$ cat src/rtl/audio_pkg.sv
// Shared constants for the audio stream controller: FSM states, source selects
// and the default per-channel sample width.
package audio_pkg;

    localparam int unsigned AUDIO_BW = 24;

    typedef enum logic [1:0] {
        ST_IDLE    = 2'd0,
        ST_PREFILL = 2'd1,
        ST_RUN     = 2'd2,
        ST_DRAIN   = 2'd3
    } state_t;

    localparam logic [1:0] SEL_SILENCE = 2'd0;
    localparam logic [1:0] SEL_SRC0    = 2'd1;
    localparam logic [1:0] SEL_SRC1    = 2'd2;

endpackage

$ cat src/rtl/audio_stream_ctrl_sat_counter.sv
// Saturating up-counter with synchronous clear; holds at all-ones.
module sat_counter #(
    parameter int unsigned W = 16
) (
    input  logic         clk,
    input  logic         rst,
    input  logic         clr,
    input  logic         inc,
    output logic [W-1:0] cnt
);

    always_ff @(posedge clk) begin
        if (rst || clr) begin
            cnt <= '0;
        end else if (inc && (cnt != {W{1'b1}})) begin
            cnt <= cnt + W'(1);
        end
    end

endmodule

$ cat src/rtl/audio_stream_ctrl.sv
// Feeds the I2S sample FIFO from a mono source, a stereo source or silence,
// with prefill before enabling playback, clean drain on stop and underrun counting.
module audio_stream_ctrl
    import audio_pkg::*;
#(
    parameter int unsigned BW      = AUDIO_BW,
    parameter int unsigned LGFLEN  = 4,
    parameter int unsigned PREFILL = 8,
    parameter int unsigned CNTW    = 16
) (
    input  logic              clk,
    input  logic              rst,
    input  logic              cfg_en,
    input  logic [1:0]        cfg_sel,
    input  logic [BW-1:0]     src0_data,
    input  logic              src0_valid,
    output logic              src0_ready,
    input  logic [2*BW-1:0]   src1_data,
    input  logic              src1_valid,
    output logic              src1_ready,
    output logic [2*BW-1:0]   fifo_wr_data,
    output logic              fifo_wr,
    input  logic              fifo_full,
    input  logic              fifo_empty,
    input  logic [LGFLEN:0]   fifo_fill,
    input  logic              fifo_rd,
    output logic              i2s_run,
    output logic              busy,
    output logic              underrun,
    output logic [CNTW-1:0]   underrun_cnt
);

    localparam int unsigned DW = 2 * BW;
    localparam int unsigned FW = LGFLEN + 1;
    localparam logic [FW-1:0] PREFILL_LVL = FW'(PREFILL);

    state_t        state;
    logic [1:0]    active_sel;
    logic          out_valid;
    logic [DW-1:0] out_data;
    logic [DW-1:0] load_data;

    logic streaming;
    logic reg_free;
    logic hs0;
    logic hs1;
    logic silence;
    logic load;
    logic start;
    logic ur_event;

    // Output register is free when empty or when its sample is being accepted now
    assign streaming = (state == ST_PREFILL) || (state == ST_RUN);
    assign reg_free  = !out_valid || !fifo_full;
    assign silence   = (active_sel != SEL_SRC0) && (active_sel != SEL_SRC1);

    assign src0_ready = streaming && (active_sel == SEL_SRC0) && reg_free;
    assign src1_ready = streaming && (active_sel == SEL_SRC1) && reg_free;
    assign hs0        = src0_valid && src0_ready;
    assign hs1        = src1_valid && src1_ready;
    assign load       = streaming && reg_free && (hs0 || hs1 || silence);

    assign start    = (state == ST_IDLE) && cfg_en;
    assign ur_event = (state == ST_RUN) && fifo_rd && fifo_empty;

    assign fifo_wr      = out_valid;
    assign fifo_wr_data = out_data;

    always_comb begin
        load_data = '0;
        if (active_sel == SEL_SRC0) begin
            load_data = {src0_data, src0_data};
        end else if (active_sel == SEL_SRC1) begin
            load_data = src1_data;
        end
    end

    always_ff @(posedge clk) begin
        if (rst) begin
            state      <= ST_IDLE;
            active_sel <= SEL_SILENCE;
            out_valid  <= 1'b0;
            out_data   <= '0;
            i2s_run    <= 1'b0;
            busy       <= 1'b0;
            underrun   <= 1'b0;
        end else begin
            if (load) begin
                out_valid <= 1'b1;
                out_data  <= load_data;
            end else if (out_valid && !fifo_full) begin
                out_valid <= 1'b0;
            end

            // Select only changes between samples so a stereo word is never torn
            if (streaming && !hs0 && !hs1) begin
                active_sel <= cfg_sel;
            end

            if (ur_event) begin
                underrun <= 1'b1;
            end

            case (state)
                ST_IDLE: begin
                    if (cfg_en) begin
                        state      <= ST_PREFILL;
                        busy       <= 1'b1;
                        active_sel <= cfg_sel;
                        underrun   <= 1'b0;
                    end
                end
                ST_PREFILL: begin
                    if (!cfg_en) begin
                        state   <= ST_DRAIN;
                        i2s_run <= 1'b1;
                    end else if (fifo_fill >= PREFILL_LVL) begin
                        state   <= ST_RUN;
                        i2s_run <= 1'b1;
                    end
                end
                ST_RUN: begin
                    if (!cfg_en) begin
                        state <= ST_DRAIN;
                    end
                end
                ST_DRAIN: begin
                    if (fifo_empty && !out_valid) begin
                        state   <= ST_IDLE;
                        i2s_run <= 1'b0;
                        busy    <= 1'b0;
                    end
                end
                default: begin
                    state <= ST_IDLE;
                end
            endcase
        end
    end

    sat_counter #(
        .W (CNTW)
    ) u_underrun_cnt (
        .clk (clk),
        .rst (rst),
        .clr (start),
        .inc (ur_event),
        .cnt (underrun_cnt)
    );

endmodule
$ cat config.mk
export PLATFORM = asap7
export DESIGN_NAME = audio_stream_ctrl
export DESIGN_NICKNAME = d
export VERILOG_FILES = /design/src/rtl/audio_pkg.sv /design/src/rtl/audio_stream_ctrl_sat_counter.sv /design/src/rtl/audio_stream_ctrl.sv
export SDC_FILE = /design/constraint.sdc
export NUM_CORES = 1
export LEC_CHECK = 0
export ABC_AREA = 1
export BUFFER_PORTS_ARGS = -buffer_cell BUFx2_ASAP7_75t_R
export CELL_PAD_IN_SITES_DETAIL_PLACEMENT = 0
export CELL_PAD_IN_SITES_GLOBAL_PLACEMENT = 1
export CORE_MARGIN = 1
export CORE_UTILIZATION = 43
export CORNER = TC
export DETAILED_ROUTE_END_ITERATION = 6
export GPL_TIMING_DRIVEN = 1
export PLACE_DENSITY_LB_ADDON = 0.1
export SYNTH_ARGS = -nofsm -noshare
export SYNTH_HDL_FRONTEND = slang
export SYNTH_SLANG_ARGS = --single-unit
$ cat constraint.sdc
# times in ps, capacitances in fF
create_clock -name clk -period 930 [get_ports clk]
set_clock_uncertainty 5 [all_clocks]
set_input_delay 186 -clock clk [delete_from_list [all_inputs] [get_ports clk]]
set_output_delay 186 -clock clk [all_outputs]
set_load 0.5 [all_outputs]
==> results of run 1 <==
cell families (layout without fill, tap and decap cells):
| kind of cell | after synthesis | in the layout | synth area share |
|---|---|---|---|
| AO/OA/AOI/OAI | 186 | 186 | 0.352 |
| XOR/XNOR | 7 | 7 | 0.0181 |
| buffers and inverters | 119 | 256 | 0.107 |
| flip-flops | 72 | 72 | 0.334 |
| AND/OR/NAND/NOR | 127 | 127 | 0.189 |
routing by layer:
| layer | wire length (µm) | GRT usage | vias up | part of all wire |
|---|---|---|---|---|
| M2 | 550 | 0.190 | 2405 | 0.42 |
| M5 | 71 | 0.0348 | 0 | 0.054 |
| M4 | 134 | 0.0378 | 82 | 0.10 |
| M1 | - | - | 1940 | - |
| M3 | 567 | 0.151 | 244 | 0.43 |
| M6 | 0 | 0 | 0 | 0 |
| M7 | 0 | 0 | - | 0 |
sequential cells by signal, summed over array words and instances (netlist names):
signal / cells
active_sel: 2
busy: 1
fifo_wr: 1
fifo_wr_data: 48
u_underrun_cnt.cnt: 16
state: 2
underrun: 1
i2s_run: 1
worst max-delay path by stage:
stage	startpoint	endpoint	slack, ps	cells after the start
5_1_grt	fifo_full	fifo_wr_data[39]	350	8
2_1_floorplan	fifo_full	src0_ready	503	2
3_5_place_dp	fifo_full	fifo_wr_data[7]	305	8
4_1_cts	fifo_full	fifo_wr_data[7]	365	8
6_report	fifo_full	fifo_wr_data[16]	376	8
3_3_place_gp	fifo_full	fifo_wr_data[5]	305	8
power by group through the flow:
| stage | sequential (W) | combinational [W] | clock (W) |
|---|---|---|---|
| global route | 0.000111 | 0.000119 | 0.0000747 |
| CTS | 0.000111 | 0.000114 | 0.0000719 |
| detailed placement | 0.000115 | 0.000114 | 0 |
| finish | 0.000111 | 0.000112 | 0.0000704 |
| global placement | 0.000115 | 0.000114 | 0 |
| floorplan | 0.000114 | 0.000100 | 0 |
through the flow:
step	std cells	power, W	instance area (µm²)
2_1_floorplan	511	0.000214	62.9
3_3_place_gp	720	0.000229	73.9
3_5_place_dp	720	0.000229	73.9
4_1_cts	736	0.000297	75.9
5_1_grt	736	0.000306	75.9
6_report	736	0.000294	75.9
layout make-up:
type / instances / area, µm²
clock buffer: 16 / 2.00
fill: 812 / 67.2
multi-input combinational: 320 / 35.2
timing repair buffer: 157 / 11.5
inverter: 83 / 3.65
tap: 88 / 2.57
sequential: 72 / 21.0
synth_stat cells:
master,instances
OAI21x1,59
DFFHQNx1,72
OR3x1,2
AND2x2,8
XOR2x2,6
AOI21x1,67
BUFx6f,3
NOR2x1,23
AO221x1,1
OA211x2,1
AND3x1,4
AND4x1,3
NOR3x1,3
BUFx4f,2
BUFx4,1
NAND3x1,7
INVx1,82
BUFx3,7
BUFx2,23
AO22x1,46
NAND2x1,76
XOR2x1,1
AO21x1,7
OR5x1,1
OA21x2,5
INVx2,1
==> flow_metrics.tcl, run 1 <==
set metrics [dict create \
    dieArea_um2 199 \
    final_nets 730 \
    crit_buf_inv 3 \
    cp_top_family "buffers and inverters" \
    die_y_um 14.1 \
    ff2ff_path_depth 7 \
    cts.clk_slew.worst_paths_ps 21 \
    fin_hold_ws_ps 53.1 \
    min_delay_path_depth 1 \
    start_util 0.439 \
    ctsRootBufferMaster "BUFx4" \
    yosysUniqueCellTypes 26 \
    synth_area_leaders "DFFHQNx1, AOI21x1, OAI21x1" \
    cts_resized 0 \
    path_common_cell "NAND2x1" \
    cp-end-kind "register" \
    cpMaxStageDelayCell "AOI21x1" \
    synth_nets 598 \
    setup-tns-final_ps 0 \
    place_ws_ps 305 \
    critPathMaxFanout 49 \
    synth_largest_area_cell "DFFHQNx1" \
    yosys_warnings 1 \
    rows 44 \
    hp-class "reg2reg" \
    fin_util 0.530 \
    postRouteAntennaNets 0 \
    max_cap_violations 0 \
    grt-ovfl-total 0 \
    wl_mm 1.32 \
    io_pins 157 \
    reg2reg_slack_ps 405 \
    htreeDepth 3 \
    diodes 0 \
    grt_first_pass_wirelength_mm 2.15 \
    hold-path-endpoint "u_underrun_cnt.cnt[6]" \
    r2r-start "state[1]" \
    synthCells 511 \
    cts_tree "built" \
    crit_chain "BUFx2 > NAND2x1 > NAND2x1 > BUFx3 > AOI21x1 > BUFx3 > NAND2x1 > AOI21x1" \
    slew_violations 0 \
    p_sw_w 0.000110 \
    comb_power_share 0.382 \
    cts_hold_buf 0 \
    fmax_ghz 1.81 \
    p_leak_nw 64.9 \
    peakVddDrop_mv 1.86 \
    cp.required_ps 968 \
    vias_per_cell 6.35 \
    track_usage 0.0840 \
    routabilityCongestion 0.564 \
    pwr-share-seq 0.378 \
    grt_pass1_vias 4642 \
    die_w_um 14.1 \
    vias 4671 \
    crit_path_max_incr_delay_ps 134 \
    grt_max_degree 53 \
    cts_sinks 72 \
    drive_above_1_share 0.299 \
    reg2reg_to "fifo_wr_data[16]" \
    power_frac_clock 0.240 \
    p_sw_frac 0.374 \
    insertion_delay_ps 63 \
    rsz0062_at_grt "false" \
    period_minus_slack_ps 554 \
    syn_to_final_growth_pct 20.7 \
    hold_violations 0 \
    ys_seq_area_frac 0.334 \
    coreArea_um2 143 \
    relSlewSlack 0.204 \
    status "complete, no violations" \
    worst_pin_slew_ps 255 \
    routedWlPerCell_um 1.80 \
    clk_path_buf_depth 2 \
    criticalPathCategory "in2reg" \
    cts_buffers 9 \
    setup_viol 0 \
    ys_ff_latch 72 \
    hold_path.startpoint "u_underrun_cnt.cnt[6]" \
    io_buffers 153 \
    cts_setup_buffers 0 \
    cp.arrival_ps 591 \
    powerDensity_nw_per_um2 3870 \
    post-route-period-util 0.595 \
    syn_area_per_cell_um2 0.123 \
    final.setup.worst_slack_ps 376 \
    dr.pass1.iters 3 \
    final_cell_mix "BUFx2, INVx1, NAND2x1" \
    drc 0 \
    synth_area_um2 62.9 \
    detailed_place_hpwl_um 992 \
    final_common_cell "BUFx2" \
    synth_top_area_frac 0.334 \
    internal_power_w 0.000184 \
    start_kind "input port" \
    drtIter0Drc 106 \
]
Note: power is estimated with default switching activity, not from simulation.
==> run 2, diff against run 1 <==
--- a/config.mk
+++ b/config.mk
@@ -10,7 +10,7 @@
 export CELL_PAD_IN_SITES_DETAIL_PLACEMENT = 0
 export CELL_PAD_IN_SITES_GLOBAL_PLACEMENT = 1
 export CORE_MARGIN = 1
-export CORE_UTILIZATION = 43
+export CORE_UTILIZATION = 40
 export CORNER = TC
 export DETAILED_ROUTE_END_ITERATION = 6
 export GPL_TIMING_DRIVEN = 1
==> constraint.sdc (replaced) <==
# times in ps, capacitances in fF
create_clock -name clk -period 510 [get_ports clk]
set_clock_uncertainty 5 [all_clocks]
set_input_delay 102 -clock clk [delete_from_list [all_inputs] [get_ports clk]]
set_output_delay 102 -clock clk [all_outputs]
set_load 0.5 [all_outputs]
==> run 2 against run 1 <==
  * Combinational power grew 87%
  * Highest routed layer unchanged
  * Critical path type is now reg2reg
  * Clock power grew 83%
  * Via count grew 2.5%
  * Cell count rose by 1.1%
==> flow_metrics.tcl, run 2 (same netlist as run 1, synthesis figures left out) <==
set metrics [dict create \
    ff2ff_path_depth 8 \
    criticalPathCategory "reg2reg" \
    dieArea_um2 211 \
    postRouteAntennaNets 0 \
    detailed_place_hpwl_mm 1.06 \
    setup_viol 0 \
    max_cap_violations 0 \
    powerDensity_nw_per_um2 7080 \
    cp-end-kind "register" \
    grtUsagem2 0.186 \
    post-route-period-util 0.733 \
    grt-ovfl-total 0 \
    period_minus_slack_ps 374 \
    p_leak_nw 65.4 \
    status "complete, no violations" \
    cts_buffers 9 \
    die_y_um 14.5 \
    hold_violations 0 \
    setup-tns-final_ps 0 \
    final_common_cell "BUFx2" \
    vias 4788 \
    cts_hold_buf 0 \
    rows 46 \
    cp.required_ps 563 \
    drive_above_1_share 0.304 \
    io_pins 157 \
    final_cell_mix "BUFx2, INVx1, NAND2x1" \
    track_usage 0.0841 \
    dr.pass1.iters 4 \
    critPathMaxFanout 11 \
    fmax_ghz 2.68 \
    start_kind "register" \
    gr-usage-m3 0.156 \
    start_util 0.406 \
    grt_max_degree 51 \
    peakVddDrop_mv 2.34 \
    worst_pin_slew_ps 250 \
    relSlewSlack 0.217 \
    slew_violations 0 \
    rsz0062_at_grt "false" \
    grt_first_pass_wirelength_mm 2.27 \
    reg2reg_slack_ps 136 \
    cts_resized 0 \
    drc 0 \
    clk_path_buf_depth 2 \
    cts_setup_buffers 0 \
    vias_per_cell 6.44 \
    cp.arrival_ps 427 \
    cts_sinks 72 \
    placed_area_um2 74.3 \
    hp-class "in2reg" \
    diodes 0 \
    coreArea_um2 155 \
    routabilityCongestion 0.559 \
    insertion_delay_ps 63 \
    wl_mm 1.42 \
    io_buffers 153 \
    routedWlPerCell_um 1.91 \
    final_nets 734 \
    ctsRootBufferMaster "BUFx4" \
    htreeDepth 3 \
    grt_pass1_vias 4734 \
    grtUsagem4 0.0419 \
    grt-busiest-layer "M2" \
    drtIter0Drc 52 \
    cts.clk_slew.worst_paths_ps 22 \
    syn_to_final_growth_pct 21.4 \
    largest_reg_flops 48 \
    die_w_um 14.5 \
    cts_tree "built" \
    design_area_um2 76.3 \
    min_delay_path_depth 3 \
]
-- run 2: changes by cell type in the layout (fill, tap and decap cells not counted), sizes merged --
cell  before  now
BUF      173  177
-- run 2: metal layers --
metal	wire length [µm]	up-vias
M2	583	2516
M7	0	-
M1	-	1948
M6	0	0
M3	639	238
M5	72	0
M4	126	86
-- run 2: cell type report --
type	count	area (µm²)
fillers	895	78.6
multi-input cells	320	35.2
flip-flops and latches	72	21.0
repair buffers	161	11.9
inverters	83	3.65
well taps	92	2.68
clock buffers	16	2.00
-- run 2: final timing paths --
check	from	endpoint
worst max-delay path	u_underrun_cnt.cnt[0]	u_underrun_cnt.cnt[8]
worst min-delay path	cfg_sel[1]	active_sel[1]
worst max register to register	u_underrun_cnt.cnt[0]	u_underrun_cnt.cnt[8]
worst min register to register	u_underrun_cnt.cnt[6]	u_underrun_cnt.cnt[6]
-- run 2: critical path, cell delays in order (launching register included) --
cell and delay, ps:
DFFHQNx1 70, NOR2x1 30, NAND2x1 33, NOR2x1 30, NAND3x1 39, NOR2x1 37
AOI21x1 68, AND2x2 40, NOR2x1 12
-- run 2: where the power goes --
group / leakage [nW] / internal, W / switching (W)
Sequential: 15.9 / 0.000195 / 0.00000775
Combinational: 47.0 / 0.0000698 / 0.000139
Clock: 2.58 / 0.0000717 / 0.0000577
Total: 65.4 / 0.000336 / 0.000204
-- run 2: through the flow --
step / instances / setup slack, ps / util / hold slack (ps) / total power (W)
finish: 744 / 136 / 0.493 / 54.1 / 0.000540
global route: 744 / 121 / 0.493 / 50.4 / 0.000562
CTS: 744 / 138 / 0.493 / 50.9 / 0.000546
detailed placement: 728 / 143 / 0.480 / 54.8 / 0.000421
global placement: 728 / 144 / 0.480 / 53.0 / 0.000420
floorplan: 511 / 196 / - / 50.7 / 0.000390
